==> config.mk <==
export PLATFORM = asap7
export DESIGN_NAME = mult_share_arbiter
export DESIGN_NICKNAME = d
export VERILOG_FILES = /design/src/rtl/mult_share_arbiter.sv
export SDC_FILE = /design/constraint.sdc
export NUM_CORES = 1
export LEC_CHECK = 0
export BUFFER_PORTS_ARGS = -buffer_cell BUFx4_ASAP7_75t_R
export CORE_UTILIZATION = 56
export CORNER = BC
export CTS_CLUSTER_DIAMETER = 40
export DETAILED_ROUTE_END_ITERATION = 10
export HOLD_SLACK_MARGIN = 10.0
export MAX_ROUTING_LAYER = M5
export PLACE_DENSITY = 0.84
export SLEW_MARGIN = 20
export SYNTH_ARGS = -nofsm -noshare
export SYNTH_HDL_FRONTEND = slang
export SYNTH_SLANG_ARGS = --single-unit
export TNS_END_PERCENT = 100
==> constraint.sdc <==
# times in ps, capacitances in fF
create_clock -name clock -period 225 [get_ports clock]
set_input_delay 22.5 -clock clock [delete_from_list [all_inputs] [get_ports clock]]
set_output_delay 22.5 -clock clock [all_outputs]
set_load 0.5 [all_outputs]
==> src/rtl/mult_share_arbiter.sv <==
// Round-robin arbiter sharing one 16x4 shift-add multiplier among
// NUM_REQ requesters; returns product and a one-cycle ack per grant.
//
// Ports:
//   clock, reset             rising-edge clock, sync active-high reset
//   req[NUM_REQ]             level requests, held until ack
//   req_mult/req_mcand       packed per-requester operands (16b / 4b)
//   ack[NUM_REQ]             completion pulse to the served requester
//   result[20], err          product / timeout flag, valid with ack
//   busy, grant_id[3]        not-idle flag, current/last winner
//   mul_St/Mult/Mcand        start and operands to the multiplier
//   mul_product/mul_Done     multiplier result and completion
module mult_share_arbiter #(
    parameter int NUM_REQ = 4,
    parameter int TIMEOUT = 64
) (
    input  logic                   clock,
    input  logic                   reset,
    input  logic [NUM_REQ-1:0]     req,
    input  logic [16*NUM_REQ-1:0]  req_mult,
    input  logic [4*NUM_REQ-1:0]   req_mcand,
    output logic [NUM_REQ-1:0]     ack,
    output logic [19:0]            result,
    output logic                   err,
    output logic                   busy,
    output logic [2:0]             grant_id,
    output logic                   mul_St,
    output logic [15:0]            mul_Mult,
    output logic [3:0]             mul_Mcand,
    input  logic [19:0]            mul_product,
    input  logic                   mul_Done
);

    localparam int CW = $clog2(TIMEOUT) + 1;
    localparam int IW = $clog2(NUM_REQ);

    typedef enum logic [2:0] {
        S_IDLE, S_ISSUE, S_BLANK, S_WAIT, S_RESP
    } state_t;

    state_t          r_state;
    state_t          w_next;
    logic [2:0]      r_rr;
    logic [2:0]      r_grant;
    logic [CW-1:0]   r_cnt;
    logic [19:0]     r_result;
    logic            r_err;
    logic [15:0]     r_mult;
    logic [3:0]      r_mcand;

    logic            w_found;
    logic [2:0]      w_win;
    logic [15:0]     w_mult;
    logic [3:0]      w_mcand;
    logic            w_timeout;
    logic [15:0]     w_opm [NUM_REQ];
    logic [3:0]      w_opc [NUM_REQ];

    for (genvar g = 0; g < NUM_REQ; g++) begin : g_ops
        assign w_opm[g] = req_mult[g*16 +: 16];
        assign w_opc[g] = req_mcand[g*4 +: 4];
    end

    // Scan starting at the rr pointer; first active request wins.
    always_comb begin
        int idx;
        w_found = 1'b0;
        w_win   = r_rr;
        w_mult  = '0;
        w_mcand = '0;
        idx     = 0;
        for (int k = 0; k < NUM_REQ; k++) begin
            idx = int'(r_rr) + k;
            if (idx >= NUM_REQ)
                idx = idx - NUM_REQ;
            if (!w_found && req[idx[IW-1:0]]) begin
                w_found = 1'b1;
                w_win   = 3'(idx);
                w_mult  = w_opm[idx[IW-1:0]];
                w_mcand = w_opc[idx[IW-1:0]];
            end
        end
    end

    assign w_timeout = (r_cnt == CW'(TIMEOUT - 1));

    always_ff @(posedge clock) begin
        if (reset)
            r_state <= S_IDLE;
        else
            r_state <= w_next;
    end

    // St and ack are gated by reset so an abort never leaks a pulse.
    always_comb begin
        w_next = r_state;
        mul_St = 1'b0;
        ack    = '0;
        busy   = (r_state != S_IDLE);
        unique case (r_state)
            S_IDLE:  if (w_found) w_next = S_ISSUE;
            S_ISSUE: begin
                mul_St = !reset;
                w_next = S_BLANK;
            end
            S_BLANK: w_next = S_WAIT;
            S_WAIT:  if (mul_Done || w_timeout) w_next = S_RESP;
            S_RESP: begin
                if (!reset)
                    ack = NUM_REQ'(1) << r_grant;
                w_next = S_IDLE;
            end
            default: w_next = S_IDLE;
        endcase
    end

    always_ff @(posedge clock) begin
        if (reset) begin
            r_rr     <= '0;
            r_grant  <= '0;
            r_cnt    <= '0;
            r_result <= '0;
            r_err    <= 1'b0;
            r_mult   <= '0;
            r_mcand  <= '0;
        end else begin
            unique case (r_state)
                S_IDLE: begin
                    if (w_found) begin
                        r_grant <= w_win;
                        r_mult  <= w_mult;
                        r_mcand <= w_mcand;
                    end
                end
                // Done may be stale from the prior op here; ignore it.
                S_BLANK: r_cnt <= '0;
                S_WAIT: begin
                    r_cnt <= r_cnt + 1'b1;
                    if (mul_Done) begin
                        r_result <= mul_product;
                        r_err    <= 1'b0;
                    end else if (w_timeout) begin
                        r_result <= '0;
                        r_err    <= 1'b1;
                    end
                end
                S_RESP: begin
                    if (r_grant == 3'(NUM_REQ - 1))
                        r_rr <= '0;
                    else
                        r_rr <= r_grant + 3'd1;
                end
                default: ;
            endcase
        end
    end

    assign result    = r_result;
    assign err       = r_err;
    assign grant_id  = r_grant;
    assign mul_Mult  = r_mult;
    assign mul_Mcand = r_mcand;

endmodule

==> asap7_excerpts/config.mk <==
# Some lines of asap7/config.mk
# A value set with ?= is a default, which the design's own settings replace.
export DONT_USE_CELLS          = *x1p*_ASAP7* *xp*_ASAP7*
export DONT_USE_CELLS          += SDF* ICG*
export PLACE_DENSITY ?= 0.60
export MIN_ROUTING_LAYER       ?= M2
export MIN_CLK_ROUTING_LAYER   ?= M4
export MAX_ROUTING_LAYER       ?= M7
==> asap7_excerpts/tech.lef <==
# Some lines of asap7/lef/asap7_tech_1x_201209.lef
LAYER M1
  TYPE ROUTING ;
  DIRECTION VERTICAL ;
  PITCH 0.036 ;
  WIDTH 0.018 ;
END M1
LAYER M2
  TYPE ROUTING ;
  DIRECTION HORIZONTAL ;
  WIDTH 0.018 ;
  PITCH 0.045 0.036 ;
END M2
LAYER M3
  TYPE ROUTING ;
  DIRECTION VERTICAL ;
  PITCH 0.036 ;
  WIDTH 0.018 ;
END M3
LAYER M4
  TYPE ROUTING ;
  DIRECTION HORIZONTAL ;
  PITCH 0.048 ;
  WIDTH 0.024 ;
END M4
LAYER M5
  TYPE ROUTING ;
  DIRECTION VERTICAL ;
  PITCH 0.048 ;
  WIDTH 0.024 ;
END M5
LAYER M6
  TYPE ROUTING ;
  DIRECTION HORIZONTAL ;
  PITCH 0.064 ;
  WIDTH 0.032 ;
END M6
LAYER M7
  TYPE ROUTING ;
  DIRECTION VERTICAL ;
  PITCH 0.064 ;
  WIDTH 0.032 ;
  TYPE ROUTING ;
  DIRECTION VERTICAL ;
END M7
# Some lines of asap7/lef/asap7sc7p5t_28_R_1x_220121a.lef
SITE asap7sc7p5t
  CLASS CORE ;
  SIZE 0.054 BY 0.270 ;
END asap7sc7p5t
==> asap7_excerpts/setRC.tcl <==
# Some lines of asap7/setRC.tcl
# Resistance in kohm and capacitance in fF, per um of wire. Final timing uses extracted values instead.
set_layer_rc -layer M2 -resistance 4.62311E-02 -capacitance 1.84542E-01
set_layer_rc -layer M3 -resistance 3.63251E-02 -capacitance 1.53955E-01
set_layer_rc -layer M4 -resistance 2.03083E-02 -capacitance 1.89434E-01
set_layer_rc -layer M5 -resistance 1.93005E-02 -capacitance 1.71593E-01
set_layer_rc -layer M6 -resistance 1.18619E-02 -capacitance 1.76146E-01
set_layer_rc -layer M7 -resistance 1.25311E-02 -capacitance 1.47030E-01
set_wire_rc -signal -resistance 3.23151E-02 -capacitance 1.73323E-01
set_wire_rc -clock -resistance 5.13971E-02 -capacitance 1.44549E-01
==> asap7_excerpts/cells.lib <==
/* An excerpt, not the whole library; the values are those that the flow read. It holds, for a
   selection of cell families, the type with the most instances after synthesis of the first run.
   Some cells of the worst setup path after layout of the first run are included. Some of that
   path's arcs have their delay table, in full. Where several tables fit an arc's edges, the slowest
   sets its delay; tables that set no delay on this path are left out. The other tables are samples,
   cut to their first index points. Units and nominal conditions, the same in each file, are given
   once. Other cells, attributes and tables are omitted. */
/* asap7/lib/NLDM/asap7sc7p5t_AO_RVT_FF_nldm_211120.lib.gz */
library (asap7sc7p5t_AO_RVT_FF_nldm_211120) {
  delay_model : table_lookup;
  capacitive_load_unit (1,ff);
  leakage_power_unit : "1pW";
  time_unit : "1ps";
  voltage_unit : "1V";
  nom_temperature : 0;
  nom_voltage : 0.77;
  operating_conditions (PVT_0P77V_0C) {
    process : 1;
    temperature : 0;
    voltage : 0.77;
  }
  cell (AO21x1_ASAP7_75t_R) {
    area : 0.08748;
    leakage_power () {
      value : 82.0151;
    }
    pin (Y) {
      direction : output;
      function : "(A1 * A2) + (B)";
    }
    pin (A1) {
      direction : input;
      capacitance : 0.620008;
    }
    pin (A2) {
      direction : input;
      capacitance : 0.634173;
    }
    pin (B) {
      direction : input;
      capacitance : 0.634463;
    }
  }
}
/* asap7/lib/NLDM/asap7sc7p5t_INVBUF_RVT_FF_nldm_220122.lib.gz */
library (asap7sc7p5t_INVBUF_RVT_FF_nldm_211120) {
  cell (INVx1_ASAP7_75t_R) {
    area : 0.04374;
    leakage_power () {
      value : 32.6162;
    }
    pin (Y) {
      direction : output;
      function : "!A";
    }
    pin (A) {
      direction : input;
      capacitance : 0.683716;
    }
  }
}
/* asap7/lib/NLDM/asap7sc7p5t_OA_RVT_FF_nldm_211120.lib.gz */
library (asap7sc7p5t_OA_RVT_FF_nldm_211120) {
  lu_table_template (delay_template_7x7_x1) {
    variable_1 : input_net_transition;
    variable_2 : total_output_net_capacitance;
  }
  power_lut_template (power_template_7x7_x1) {
    variable_1 : input_transition_time;
    variable_2 : total_output_net_capacitance;
  }
  cell (OA211x2_ASAP7_75t_R) {
    area : 0.11664;
    leakage_power () {
      value : 109.87;
    }
    pin (Y) {
      direction : output;
      function : "(A1 * B * C) + (A2 * B * C)";
      timing () {
        related_pin : "B";
        timing_sense : positive_unate;
        timing_type : combinational;
        when : "(A1 * A2 * C)";
        cell_fall (delay_template_7x7_x1) {
          index_1 ("5, 10, 20, 40, 80, 160, 320");
          index_2 ("1.44, 2.88, 5.76, 11.52, 23.04, 46.08, 92.16");
          values ( \
            "25.5709, 28.4498, 33.0229, 40.6906, 54.6497, 81.6411, 135.344", \
            "27.1545, 30.0301, 34.6137, 42.2793, 56.2518, 83.2508, 136.919", \
            "30.2822, 33.1619, 37.7473, 45.4664, 59.4371, 86.4662, 140.152", \
            "37.2423, 40.0897, 44.6696, 52.339, 66.1468, 93.1346, 146.809", \
            "48.6831, 51.7503, 56.5542, 64.3494, 78.3568, 105.297, 158.872", \
            "65.2794, 68.6959, 73.9071, 82.1731, 96.3258, 123.216, 176.919", \
            "90.0987, 93.9446, 99.7867, 108.586, 123.282, 150.49, 204.032" \
          );
        }
      }
      internal_power () {
        related_pin : "C";
        when : "(!A1 * A2 * B)";
        rise_power (power_template_7x7_x1) {
          index_1 ("5, 10, 20");
          index_2 ("1.44, 2.88");
          values ( \
            "0.241871, 0.248194", \
            "0.239628, 0.245737", \
            "0.236844, 0.242005" \
          );
        }
      }
    }
    pin (A1) {
      direction : input;
      capacitance : 0.541166;
    }
    pin (A2) {
      direction : input;
      capacitance : 0.570419;
    }
    pin (B) {
      direction : input;
      capacitance : 0.437017;
    }
    pin (C) {
      direction : input;
      capacitance : 0.447261;
    }
  }
}
/* asap7/lib/NLDM/asap7sc7p5t_SIMPLE_RVT_FF_nldm_211120.lib.gz */
library (asap7sc7p5t_SIMPLE_RVT_FF_nldm_250407) {
  lu_table_template (delay_template_7x7) {
    variable_1 : input_net_transition;
    variable_2 : total_output_net_capacitance;
  }
  cell (AND2x2_ASAP7_75t_R) {
    area : 0.08748;
    cell_leakage_power : 91.3895;
    leakage_power () {
      value : 91.3895;
    }
    pin (Y) {
      direction : output;
      function : "(A * B)";
    }
    pin (A) {
      direction : input;
      capacitance : 0.565527;
    }
    pin (B) {
      direction : input;
      capacitance : 0.577011;
    }
  }
  cell (NAND2x1_ASAP7_75t_R) {
    area : 0.08748;
    cell_leakage_power : 73.0228;
    leakage_power () {
      value : 73.0228;
    }
    pin (Y) {
      direction : output;
      function : "(!A) + (!B)";
      timing () {
        related_pin : "A";
        timing_sense : negative_unate;
        timing_type : combinational;
        cell_rise (delay_template_7x7) {
          index_1 ("5, 10, 20, 40, 80, 160, 320");
          index_2 ("0.72, 1.44, 2.88, 5.76, 11.52, 23.04, 46.08");
          values ( \
            "7.75494, 9.7572, 13.6493, 21.2951, 36.4812, 66.7706, 127.311", \
            "9.39398, 11.4082, 15.3268, 23.0008, 38.2052, 68.507, 129.047", \
            "12.2943, 14.6909, 18.764, 26.4519, 41.6977, 72.0438, 132.584", \
            "16.4925, 19.5726, 24.8797, 33.49, 48.736, 79.0879, 139.679", \
            "22.6271, 26.6672, 33.6571, 44.9163, 62.784, 93.2773, 153.858", \
            "31.9254, 37.2873, 46.4897, 61.2265, 84.8613, 121.191, 182.38", \
            "47.13, 54.009, 65.6682, 85.2453, 116.418, 164.373, 238.201" \
          );
        }
      }
    }
    pin (A) {
      direction : input;
      capacitance : 1.07898;
    }
    pin (B) {
      direction : input;
      capacitance : 1.08055;
    }
  }
}
/* asap7/lib/NLDM/asap7sc7p5t_SEQ_RVT_FF_nldm_220123.lib */
library (asap7sc7p5t_SEQ_RVT_FF_nldm_220123) {
  lu_table_template (delay_template_7x7) {
    variable_1 : input_net_transition;
    variable_2 : total_output_net_capacitance;
  }
  cell (DFFHQNx2_ASAP7_75t_R) {
    area : 0.30618;
    pin (QN) {
      direction : output;
      function : "IQN";
      timing () {
        related_pin : "CLK";
        timing_sense : non_unate;
        timing_type : rising_edge;
        cell_fall (delay_template_7x7) {
          index_1 ("5, 10, 20, 40, 80, 160, 320");
          index_2 ("1.44, 2.88, 5.76, 11.52, 23.04, 46.08, 92.16");
          values ( \
            "39.9083, 43.9944, 50.5164, 60.307, 76.102, 104.324, 158.391", \
            "41.4538, 45.5373, 52.0612, 61.8517, 77.669, 105.848, 159.919", \
            "44.188, 48.2708, 54.794, 64.5851, 80.403, 108.583, 162.654", \
            "48.1432, 52.2227, 58.7419, 68.5314, 84.3531, 112.534, 166.609", \
            "53.3144, 57.3981, 63.9267, 73.7042, 89.5405, 117.754, 171.809", \
            "59.9845, 64.0592, 70.5744, 80.354, 96.1821, 124.364, 178.501", \
            "68.22, 72.2877, 78.7983, 88.5969, 104.403, 132.608, 186.727" \
          );
        }
      }
    }
    pin (CLK) {
      direction : input;
      capacitance : 0.521959;
    }
    pin (D) {
      direction : input;
      capacitance : 0.621553;
    }
    ff (IQN,IQNN) {
      clocked_on : "CLK";
      next_state : "!D";
    }
  }
}
# Word level (Yosys, flattened, before mapping)
# Index checks and enable logic that the tools add are counted.
[word_totals]
ff_bits = 57
in_bits = 107
output_inout_bits = 50
[op_classes]
add_sub_neg = 9
magnitude_cmp = 12
n_eq_ne = 8
shift = 1
muxes = 64
n_bitwise = 4
reduce_logical = 15
[op_table]
columns = ["operator", "n"]
rows = [
  ["16-bit two-way mux", 12],
  ["16-bit binary-select mux with 2-bit select", 4],
  ["4-bit two-way mux", 14],
  ["20-bit two-way mux", 2],
  ["3-bit two-way mux", 11],
  ["4-bit binary-select mux with 2-bit select", 4],
  ["3-bit greater-or-equal comparator (second input constant)", 5],
  ["7-bit one-hot mux with 2 select lines", 1],
  ["4-bit by 3-bit greater-or-equal comparator with 1-bit output (second input constant)", 3],
  ["2-bit by 3-bit less-than comparator with 1-bit output (second input constant)", 4],
  ["2-bit NOT with 3-bit output", 4],
  ["3-bit one-hot mux with 4 select lines", 1],
  ["3-bit subtractor (second input constant)", 4],
  ["1-bit two-way mux", 11],
  ["3-bit by 2-bit equality test with 1-bit output (second input constant)", 3],
  ["3-bit by 2-bit adder with 4-bit output (second input constant)", 2],
  ["1-bit binary-select mux with 2-bit select", 4],
  ["7-bit by 1-bit adder with 7-bit output (second input constant)", 1],
  ["7-bit by 6-bit equality test with 1-bit output (second input constant)", 1],
  ["2-bit AND reduction", 3],
  ["3-bit by 1-bit adder with 4-bit output (second input constant)", 1],
  ["1-bit logical NOT", 4],
  ["2-bit inequality test (second input constant)", 2],
  ["2-bit nonzero test", 2],
  ["other kinds (8)", 10],
]

# Depth between registers and ports, before layout
# Gate-level depths: netlist of the first run.
[logic_depth]
ltp_word = 16
ltp_mapped = 9
depth_no_buf = 6

# Worst setup path after synthesis of the first run
# OpenSTA, ideal clock, no wires.
[synth_path]
kind = "register -> register"
from = "register r_rr[1]"
to = "register r_mcand[2] (netlist: mul_Mcand[2])"
setup_ps = 9.2
t_arrival_ps = 205.3
required_ps = 215.8
slack_ps = 10.5
stages_incl_launch_ff = 8
n_path_buf = 1
cell_sequence = "DFFHQNx1 > INVx1 > AND4x1 > OR4x2 > BUFx6f > OA211x2 > OR4x1 > AO32x1"
[synth_via]
elab_chain_len = 15
[synth_lines]
columns = ["element", "line", "rtl"]
rows = [
  ["from (decl)", "43", "logic [2:0] r_rr;"],
  ["from (signal assigned)", "151", "r_rr <= r_grant + 3'd1;"],
  ["parallel branches: the longest is 15 deep, another holds 3-bit by 1-bit adder with 4-bit output", "n/a", ""],
  ["to (signal assigned)", "132", "r_mcand <= w_mcand;"],
  ["to (decl)", "49", "logic [3:0] r_mcand;"],
]
# Parallel ways; which one is timed is not known. The select of a mux whose other input is x is not followed.
# A chain may end at the register's enable or synchronous reset.

# Worst setup path after layout of the first run
# Same ends and word-level chain as after synthesis.

# Cells and area after synthesis of the first run, for the excerpt's cell types
[synth_cells_by_type]
columns = ["cell_type", "n", "area_um2"]
rows = [
  ["INVx1", 117, 5.118],
  ["AND2x2", 93, 8.136],
  ["OA211x2", 81, 9.448],
  ["AO21x1", 80, 6.998],
  ["NAND2x1", 66, 5.774],
  ["types not in the excerpt (28)", 360, 47.370],
  ["all cells", 797, 82.844],
]

# Cell delays on the worst setup path of the routed design of the first run
# With extracted wires. A load is pins plus wire; the timer also models wire resistance, so a delay can differ from the table's value at that load.
[layout_launch]
kind = "register -> register"
launch_clock_arrival_ps = 46.2
[layout_arcs]
columns = ["cell_type", "pins", "edge_in_out", "wire_delay_in_ps", "input_slew_ps", "load_cap_fF", "cell_delay_ps"]
rows = [
  ["DFFHQNx2", "CLK -> QN", "rise -> fall", 0.0, 17.1, 4.34, 50.6],
  ["BUFx3", "A -> Y", "fall -> fall", 0.2, 25.8, 1.40, 18.1],
  ["BUFx6f", "A -> Y", "fall -> fall", 0.1, 6.4, 42.52, 19.8],
  ["NAND2x1", "A -> Y", "fall -> rise", 22.8, 80.3, 0.49, 21.3],
  ["OA211x2", "B -> Y", "rise -> rise", 0.0, 21.3, 0.82, 22.1],
  ["INVx1", "A -> Y", "rise -> fall", 0.1, 10.0, 0.59, 5.5],
  ["OA211x2", "B -> Y", "fall -> fall", 0.0, 5.8, 0.75, 24.4],
  ["OR4x1", "B -> Y", "fall -> fall", 0.1, 9.4, 0.65, 24.3],
  ["AO32x1", "A2 -> Y", "fall -> fall", 0.1, 9.4, 0.70, 21.2],
]
[layout_capture]
t_arrival_ps = 277.2
required_ps = 270.2
slack_ps = -7.0

==> results.py, run 1 <==
metrics = {
    "outcome": {
        "status": "finished with violations",
        "failed_checks": "setup timing",
    },
    "sta": {
        "finalSetupViolCount": 5,
        "fin_crit_ps": 232,
        "max-slew-margin-rel": 0.733,
        "layout_worst_path_cycle_share": 1.03,
        "setup_ws_ps": -6.98,
        "fmax_mhz": 4310,
        "fin_worst_skew_ps": 3.49,
        "worst_pin_slew_ps": 85.6,
        "hold_viol": 0,
        "slew_viol_final": 0,
    },
    "flow_run": {
        "maxCapViolations": 0,
    },
    "power": {
        "pwr-share-seq": 0.323,
        "switching_power_w": 0.000365,
        "power.density_nw_per_um2": 12500,
        "power_w": 0.00131,
        "clkPwrFrac": 0.355,
        "ir_drop_uv": 4630,
        "p_int_w": 0.000947,
        "p_comb_frac": 0.322,
        "swShare": 0.278,
        "p_leak_nw": 76.6,
    },
    "place": {
        "port_buffers": 156,
        "placedCellCount": 996,
        "post-place-ws_ps": -10.2,
        "dp_hpwl_um": 1560,
        "gp_congestion": 0.639,
    },
    "global_route": {
        "grt_pass1_vias": 7667,
        "grt_pass1_wl_um": 3460,
        "grt_max_degree": 51,
        "gr-total-overflow": 0,
        "globalRouteTotalUtil": 0.170,
    },
    "layout": {
        "nets": 1064,
        "final_layout_size_suffix_gt1_frac": 0.488,
        "n_fill_cell": 718,
        "area_delta_synth_final_pct": 27.0,
        "seq_area_um2": 16.7,
        "stdcell_count": 1050,
        "antenna_cells": 0,
        "multi_input_area_um2": 54.5,
    },
    "drt": {
        "routed_wl_um": 2200,
        "vias": 8247,
        "drt_first_pass_iters": 4,
        "drtAntennaViolNets": 0,
        "drc": 0,
        "drtIter0Drc": 315,
        "routedWlPerCell_um": 2.10,
        "viasPerCell": 7.85,
    },
    "synthesis": {
        "avgSynthCellArea_um2": 0.104,
        "ys_types": 33,
        "netlist_instances": 797,
        "synth-seq-cells": 57,
        "mappedNetlistArea_um2": 82.8,
        "ys_seq_area_frac": 0.201,
        "synth_warnings": 1,
        "syn_nets": 904,
    },
    "die": {
        "die_x_um": 14.2,
        "initial_utilization": 0.577,
        "die_y_um": 14.2,
        "ios": 157,
        "rows": 44,
        "dieArea_um2": 201,
        "core_um2": 144,
    },
    "cts": {
        "cts_tree": "built",
        "clkTransAtPathRegs_ps": 18,
        "numClockSinks": 57,
        "clockBufferDepth": 2,
        "clk_latency_ps": 47,
        "cts_inserted_buffers": 9,
        "cts_root_buf": "BUFx4",
        "htree_levels": 3,
    },
    "min_path": {
        "hold_depth": 4,
        "hp-class": "input pin to flip-flop",
    },
    "worst_setup_path": {
        "critPathSlowestCell": "DFFHQNx2",
        "crit_path_end_kind": "flip-flop",
        "crit_path_max_fanout": 50,
        "cp_slowest_stage_delay_ps": 51,
        "r2r_cells": 8,
        "path_cells": "BUFx3 -> BUFx6f -> NAND2x1 -> OA211x2 -> INVx1 -> OA211x2 -> OR4x1 -> AO32x1",
        "path_class": "flip-flop to flip-flop",
        "cp_data_arrival_time_ps": 277,
        "required_ps": 270,
        "crit_top_cell": "OA211x2",
        "critPathLaunchType": "flip-flop",
    },
}
==> Yosys cell counts <==
library cell | number | area (µm²)
OR2x2 | 4 | 0.350
XOR2x2 | 1 | 0.160
OR5x1 | 2 | 0.233
NOR3x1 | 2 | 0.321
AOI211x1 | 2 | 0.350
OA21x2 | 28 | 2.86
AND4x1 | 8 | 0.816
BUFx4f | 3 | 0.350
BUFx2 | 65 | 4.74
INVx1 | 117 | 5.12
AO22x1 | 2 | 0.262
NOR2x1 | 6 | 0.525
OR3x1 | 15 | 1.31
BUFx6f | 3 | 0.437
AND3x1 | 13 | 1.14
NAND3x1 | 1 | 0.160
INVx2 | 3 | 0.175
NOR2x2 | 2 | 0.292
OR4x1 | 23 | 2.35
AO221x1 | 2 | 0.292
OA33x2 | 1 | 0.146
AOI21x1 | 7 | 0.816
OAI21x1 | 21 | 2.45
OR4x2 | 1 | 0.117
BUFx3 | 10 | 0.875
AO32x1 | 76 | 8.86
OA31x2 | 1 | 0.219
AO21x1 | 80 | 7.00
NAND2x1 | 66 | 5.77
NAND2x2 | 1 | 0.146
DFFHQNx1 | 57 | 16.6
AND2x2 | 93 | 8.14
OA211x2 | 81 | 9.45
==> metal layers <==
| layer | share of wire | vias to the layer above | wire length, µm | track usage |
|---|---|---|---|---|
| M1 | - | 3160 | - | - |
| M2 | 0.32 | 4284 | 698 | 0.272 |
| M3 | 0.51 | 701 | 1130 | 0.285 |
| M4 | 0.13 | 102 | 291 | 0.0367 |
| M5 | 0.036 | 0 | 79 | 0.0378 |
| M6 | 0 | 0 | 0 | - |
| M7 | 0 | - | 0 | - |
==> logic make-up (layout without fill, tap and decap cells) <==
| logic type | Yosys count | count (layout) | share of synthesized area |
|---|---|---|---|
| AND/OR/NAND/NOR | 237 | 237 | 0.262 |
| flip-flops | 57 | 57 | 0.201 |
| AO/OA/AOI/OAI | 301 | 301 | 0.395 |
| XOR/XNOR | 1 | 1 | 0.00194 |
| buffers and inverters | 201 | 366 | 0.141 |
==> power by group through the flow <==
stage	Combinational, W	Clock, W	Sequential (W)
2_1_floorplan	0.000259	0	0.000436
3_3_place_gp	0.000394	0	0.000439
3_5_place_dp	0.000401	0	0.000440
4_1_cts	0.000417	0.000466	0.000424
5_1_grt	0.000437	0.000479	0.000425
6_report	0.000422	0.000466	0.000424
==> critical path: cells and delay by family (launching register included) <==
kind / cells / cell delay (ps)
AO/OA/AOI/OAI: 3 / 68
AND/OR/NAND/NOR: 2 / 46
buffers and inverters: 3 / 43
flip-flops: 1 / 51
==> through the flow <==
stage               cell area [µm²]  utilization  hold WS, ps  TNS (ps)
floorplan                      82.8            -         38.7         0
global placement               98.9        0.689         43.4     -18.6
detailed placement             98.9        0.689         43.3     -72.1
CTS                             104        0.722         17.5         0
global route                    105        0.732         16.3     -19.1
finish                          105        0.732         19.1     -17.3
==> final timing paths <==
check                               startpoint           end  slack (ps)
worst min register to register     mul_Mult[4]   mul_Mult[4]          44
worst max register to register         r_rr[1]  mul_Mcand[2]          -7
worst min-delay path            mul_product[0]     result[0]          19
worst max-delay path                   r_rr[1]  mul_Mcand[2]          -7
==> registers in the layout (all words and copies together), names as in the netlist <==
| signal | cells |
|---|---|
| r_cnt | 7 |
| r_rr | 3 |
| mul_Mcand | 4 |
| mul_Mult | 16 |
| r_state | 3 |
| grant_id | 3 |
| result | 20 |
| err | 1 |
==> what timing repair did <==
item                                    CTS  global route
gates resized for setup                   5            10
endpoints found under the setup margin   13            26
hold buffers                             23             0
endpoints found under the hold margin    29             0
pin swaps                                 0             2
setup buffers                             4            11
==> cell usage in the layout (no fill, tap or decap), drive strengths merged, types with 13 or more instances in the layout <==
| cell type | netlist | routed |
|---|---|---|
| AO32 | 76 | 76 |
| OA211 | 81 | 81 |
| DFFHQN | 57 | 57 |
| AO21 | 80 | 80 |
| NAND2 | 67 | 67 |
| OR4 | 24 | 24 |
| INV | 120 | 124 |
| BUF | 81 | 242 |
| AND2 | 93 | 93 |
| AND3 | 13 | 13 |
| OA21 | 28 | 28 |
| OAI21 | 21 | 21 |
| OR3 | 15 | 15 |
==> cell type report <==
type | instances | share of cell area
well taps | 88 | 0.0244
multi-input cells | 539 | 0.518
clock inverters | 4 | 0.00388
flip-flops and latches | 57 | 0.159
repair buffers | 230 | 0.223
clock buffers | 12 | 0.0212
inverters | 120 | 0.0506
(Power assumes the default switching activity.)
==> inputs of run 2 (changes only) <==
Settings changed: CELL_PAD_IN_SITES_DETAIL_PLACEMENT from default to 1, CELL_PAD_IN_SITES_GLOBAL_PLACEMENT from default to 2, CORE_UTILIZATION 56 to 33, PLACE_DENSITY 0.84 to default, PLACE_DENSITY_LB_ADDON from default to 0.1.
==> results.py, run 2 (synthesis gave the netlist of run 1 again) <==
metrics = {
    "outcome": {
        "status": "finished with violations",
        "failed_checks": "setup timing",
    },
    "global_route": {
        "globalRouteTotalUtil": 0.127,
        "grt_pass1_wl_um": 4080,
        "grt_max_degree": 68,
        "grt_pass1_vias": 8018,
        "gr-total-overflow": 0,
    },
    "power": {
        "clkPwrFrac": 0.357,
        "p_int_w": 0.000948,
        "ir_drop_uv": 6350,
        "p_comb_frac": 0.323,
        "pwr-share-seq": 0.320,
        "switching_power_w": 0.000376,
        "power.density_nw_per_um2": 12300,
        "swShare": 0.284,
        "p_leak_nw": 78.9,
    },
    "layout": {
        "stdcell_count": 1087,
        "final_cell_mix": "BUFx4 (165), INVx1 (116), AND2x2 (93), OA211x2 (81), AO21x1 (80)",
        "layout_commonest_cell": "BUFx4",
        "final_layout_size_suffix_gt1_frac": 0.494,
        "antenna_cells": 0,
        "largest_register_ffs": 20,
        "area_delta_synth_final_pct": 29.7,
        "stdcell_area_um2": 107,
        "nets": 1073,
    },
    "sta": {
        "fmax_mhz": 4390,
        "worst_pin_slew_ps": 89.2,
        "fin_worst_skew_ps": 2.70,
        "setup_ws_ps": -2.71,
        "rsz0062_at_grt": "yes",
        "fin_crit_ps": 228,
        "hold_viol": 0,
        "layout_worst_path_cycle_share": 1.01,
        "finalSetupViolCount": 7,
        "max-slew-margin-rel": 0.721,
        "slew_viol_final": 0,
        "setup-tns-final_ps": -6.15,
    },
    "cts": {
        "cts_inserted_buffers": 9,
        "cts_tree": "built",
        "clockBufferDepth": 2,
        "numClockSinks": 57,
        "clkTransAtPathRegs_ps": 19,
        "htree_levels": 3,
        "clk_latency_ps": 48,
        "cts_root_buf": "BUFx4",
    },
    "drt": {
        "routed_wl_um": 2670,
        "drt_first_pass_iters": 4,
        "drtAntennaViolNets": 0,
        "routedWlPerCell_um": 2.45,
        "viasPerCell": 7.45,
        "vias": 8097,
        "drtIter0Drc": 132,
        "drc": 0,
    },
    "worst_setup_path": {
        "required_ps": 265,
        "crit_path_max_fanout": 8,
        "critPathLaunchType": "flip-flop",
        "crit_path_end_kind": "flip-flop",
        "cp_data_arrival_time_ps": 267,
        "path_class": "flip-flop to flip-flop",
    },
    "place": {
        "placedCellCount": 1033,
        "gp_congestion": 0.596,
        "place_area_um2": 101,
        "dp_hpwl_um": 1860,
        "port_buffers": 156,
        "post-place-ws_ps": -5.30,
    },
    "die": {
        "dieArea_um2": 318,
        "rows": 58,
        "initial_utilization": 0.335,
        "ios": 157,
        "core_um2": 247,
        "die_y_um": 17.8,
        "die_x_um": 17.8,
    },
    "flow_run": {
        "maxCapViolations": 0,
    },
    "min_path": {
        "hp-class": "input pin to flip-flop",
    },
}
run 2: final cells by class:
| type | count | area (µm²) |
|---|---|---|
| Tap cell | 116 | 3.38 |
| Inverter | 120 | 5.34 |
| Timing Repair Buffer | 239 | 24.5 |
| Sequential cell | 57 | 16.7 |
| Clock inverter | 4 | 0.598 |
| Fill cell | 1709 | 139 |
| Clock buffer | 12 | 2.23 |
| Multi-Input combinational cell | 539 | 54.7 |
run 2: path summary, 6_finish.rpt:
check                                startpoint          end  slack, ps  depth (start not counted)
worst max-delay path                    r_rr[0]  mul_Mult[8]         -3                          8
worst min-delay path            mul_product[10]   result[10]         17                          4
worst max register to register          r_rr[0]  mul_Mult[8]         -3                          8
worst min register to register      mul_Mult[1]  mul_Mult[1]         44                          2
run 2: repair_timing:
action / CTS / global route
gates cloned: 0 / 3
setup buffers: 7 / 6
pin swaps: 0 / 7
hold buffers: 23 / 0
endpoints found under the setup margin: 11 / 24
endpoints found under the hold margin: 30 / 0
gates resized for setup: 5 / 14
run 2: per-stage QoR:
stage	power, W	utilization	hold WS (ps)
floorplan	0.000695	-	38.7
global placement	0.000844	0.408	44.5
detailed placement	0.000849	0.408	43.9
CTS	0.00133	0.430	15.5
global route	0.00136	0.435	14.2
finish	0.00132	0.435	17.0
run 2: power by group through the flow:
stage | Sequential (W) | Clock (W) | Combinational [W]
finish | 0.000424 | 0.000472 | 0.000428
global route | 0.000425 | 0.000488 | 0.000447
global placement | 0.000440 | 0 | 0.000404
floorplan | 0.000436 | 0 | 0.000259
detailed placement | 0.000440 | 0 | 0.000410
CTS | 0.000424 | 0.000477 | 0.000425
run 2: layer usage:
metal  vias up  track usage  wire (µm)
M7           -            -          0
M6           0            -          0
M5           0       0.0257         90
M4          89       0.0208        164
M3         394        0.216       1360
M2        4436        0.209       1050
M1        3178            -          -
run 2: worst max-delay path, cell delays in order (launching register included):
cell	delay [ps]
DFFHQNx2	54
BUFx6f	20
BUFx12f	14
OR5x1	32
OA21x2	17
NAND2x2	25
BUFx6f	23
OR4x1	14
AO32x1	17
==> inputs of run 3 (changes only) <==
--- a/config.mk
+++ b/config.mk
@@ -6,8 +6,9 @@
 export NUM_CORES = 1
 export LEC_CHECK = 0
+export ABC_AREA = 1
 export BUFFER_PORTS_ARGS = -buffer_cell BUFx4_ASAP7_75t_R
 export CELL_PAD_IN_SITES_DETAIL_PLACEMENT = 1
 export CELL_PAD_IN_SITES_GLOBAL_PLACEMENT = 2
-export CORE_UTILIZATION = 33
+export CORE_UTILIZATION = 34
 export CORNER = BC
 export CTS_CLUSTER_DIAMETER = 40
==> constraint.sdc (replaced) <==
# times in ps, capacitances in fF
create_clock -name clock -period 225 [get_ports clock]
set_input_delay 22.5 -clock clock [delete_from_list [all_inputs] [get_ports clock]]
set_output_delay 22.5 -clock clock [all_outputs]
set_load 1 [all_outputs]
==> results.py, run 3 <==
metrics = {
    "layout": {
        "area_delta_synth_final_pct": 35.3,
        "n_fill_cell": 1950,
        "largest_register_ffs": 20,
        "final_layout_size_suffix_gt1_frac": 0.395,
        "layout_commonest_cell": "BUFx4",
        "nets": 1218,
        "antenna_cells": 0,
        "multi_input_area_um2": 66.6,
        "stdcell_count": 1236,
        "seq_area_um2": 16.7,
        "final_cell_mix": "BUFx4 (165), NAND2x1 (127), AO21x1 (100), AOI21x1 (96), NOR2x1 (87)",
    },
    "die": {
        "ios": 157,
        "die_x_um": 18.4,
        "die_y_um": 18.4,
        "core_um2": 264,
        "rows": 60,
        "initial_utilization": 0.345,
        "dieArea_um2": 337,
    },
    "cts": {
        "numClockSinks": 57,
        "clockBufferDepth": 2,
        "clkTransAtPathRegs_ps": 17,
        "cts_inserted_buffers": 9,
        "clk_latency_ps": 47,
        "cts_tree": "built",
        "htree_levels": 3,
        "cts_root_buf": "BUFx4",
    },
    "sta": {
        "fmax_mhz": 4150,
        "fin_worst_skew_ps": 3.52,
        "fin_crit_ps": 241,
        "finalSetupViolCount": 24,
        "slew_viol_final": 0,
        "setup-tns-final_ps": -300,
        "rsz0062_at_grt": "yes",
        "max-slew-margin-rel": 0.667,
        "worst_pin_slew_ps": 107,
        "setup_ws_ps": -15.9,
        "hold_viol": 0,
        "layout_worst_path_cycle_share": 1.07,
    },
    "worst_setup_path": {
        "r2r_cells": 11,
        "r2r_start": "r_rr[0]",
        "r2r_setup_slack_ps": -16,
        "crit_path_end_kind": "flip-flop",
        "cp_data_arrival_time_ps": 274,
        "crit_path_max_fanout": 8,
        "path_class": "flip-flop to flip-flop",
        "required_ps": 258,
        "reg2reg_to": "mul_Mult[11]",
        "critPathLaunch": "r_rr[0]",
        "critPathLaunchType": "flip-flop",
    },
    "power": {
        "swShare": 0.321,
        "p_int_w": 0.00103,
        "switching_power_w": 0.000487,
        "pwr-share-seq": 0.284,
        "ir_drop_uv": 6440,
        "p_leak_nw": 84.6,
        "p_comb_frac": 0.421,
        "clkPwrFrac": 0.295,
        "power.density_nw_per_um2": 12300,
    },
    "drt": {
        "routedWlPerCell_um": 2.01,
        "routed_wl_um": 2480,
        "drtAntennaViolNets": 0,
        "drc": 0,
        "viasPerCell": 6.37,
        "drtIter0Drc": 115,
        "drt_first_pass_iters": 2,
        "vias": 7870,
    },
    "min_path": {
        "hold_end": "r_state[2]",
        "min_from": "mul_Done",
        "hold_depth": 3,
        "hp-class": "input pin to flip-flop",
    },
    "global_route": {
        "grt_pass1_wl_um": 3990,
        "grt_pass1_vias": 7742,
        "gr-total-overflow": 0,
        "globalRouteTotalUtil": 0.118,
        "grt_max_degree": 35,
    },
    "outcome": {
        "failed_checks": "setup timing",
        "status": "finished with violations",
    },
    "synthesis": {
        "syn_nets": 972,
        "synth_warnings": 1,
        "yosysMostFrequentCell": "NAND2x1",
        "synthFlopType": "DFFHQNx1",
        "mappedNetlistArea_um2": 91.0,
        "netlist_instances": 865,
        "synth_top_area_cell": "DFFHQNx1",
        "ys_seq_area_frac": 0.183,
        "synthTopCellsByCount": "NAND2x1 (132), AO21x1 (101), AOI21x1 (96), NOR2x1 (95), INVx1 (88)",
        "avgSynthCellArea_um2": 0.105,
        "synth-seq-cells": 57,
        "yosys.area.top_type_share": 0.183,
        "synth.area.top_cells": "DFFHQNx1 (18%), NAND2x1 (13%), AOI21x1 (12%)",
        "ys_types": 27,
        "async_reset_ff_frac": 0,
    },
    "place": {
        "placedCellCount": 1153,
        "dp_hpwl_um": 1970,
        "port_buffers": 156,
        "gp_congestion": 0.574,
        "post-place-ws_ps": -20.3,
    },
    "flow_run": {
        "maxCapViolations": 0,
    },
}
[run 3: cell count changes after synthesis, moves of 23 or more]
cell | previous run | this run
AOI21x1 | 7 | 96
INVx1 | 117 | 88
OA211x2 | 81 | 7
NOR2x1 | 6 | 95
OAI21x1 | 21 | 69
NAND2x1 | 66 | 132
AO32x1 | 76 | 0
OR4x1 | 23 | 0
[run 3: cell type report]
cell class                 count  share of cell area
timing repair buffer         297               0.241
clock buffer                  15              0.0199
tap                          120              0.0284
inverter                      90              0.0334
multi-input combinational    656               0.541
sequential                    57               0.135
clock inverter                 1            0.000592
[run 3: cell families after synthesis]
logic type | Yosys count | share of synthesized area
DFF | 57 | 0.183
xor gates and xnor gates | 3 | 0.00529
AOI/OAI and AO/OA | 309 | 0.367
and+or+nand+nor | 344 | 0.350
buffers and inverters | 152 | 0.0948
[run 3: metal layers]
layer / up-vias / GRT usage / routed length, µm
M2: 4226 / 0.224 / 1120
M4: 77 / 0.0181 / 121
M3: 252 / 0.179 / 1180
M7: - / - / 0
M5: 0 / 0.0182 / 62
M6: 0 / - / 0
M1: 3315 / - / -
[run 3: power groups by stage]
stage          logic, W  registers (W)  clock network, W
2_1_floorplan  0.000401       0.000443                 0
3_3_place_gp   0.000587       0.000444                 0
3_5_place_dp   0.000589       0.000444                 0
4_1_cts        0.000640       0.000431          0.000452
5_1_grt        0.000669       0.000432          0.000465
6_report       0.000639       0.000431          0.000446
[run 3: worst max-delay path, cell delays in order, from the launching register on]
cell	delay, ps
DFFHQNx2	59
BUFx6f	23
NOR2x1	14
NOR2x1	14
NAND2x1	10
OA21x2	19
INVx2	10
OAI21x1	17
BUFx6f	20
BUFx3	18
NAND2x1	8
AOI21x1	8
[run 3: how the worst max path moves through the flow]
stage                        end  depth (start not counted)
floorplan            grant_id[0]                          9
global placement     mul_Mult[3]                         11
detailed placement  mul_Mcand[3]                         11
CTS                 mul_Mult[11]                         11
global route        mul_Mult[14]                         12
finish              mul_Mult[11]                         11
[run 3: per-stage QoR]
| step | area (µm²) | hold WS [ps] | utilization | total power (W) |
|---|---|---|---|---|
| 2_1_floorplan | 91.6 | 27.7 | - | 0.000844 |
| 3_3_place_gp | 114 | 42.9 | 0.430 | 0.00103 |
| 3_5_place_dp | 114 | 43.5 | 0.430 | 0.00103 |
| 4_1_cts | 123 | 10.5 | 0.464 | 0.00152 |
| 5_1_grt | 123 | 11.0 | 0.466 | 0.00157 |
| 6_report | 123 | 14.1 | 0.466 | 0.00152 |
[run 3: repair_timing]
item / in CTS / in global routing
setup endpoints to repair: 28 / 28
hold buffers: 43 / 1
pin swaps: 26 / 8
gates cloned: 6 / 0
setup buffers: 18 / 2
endpoints found under the hold margin: 34 / 1
gates resized for setup: 45 / 12
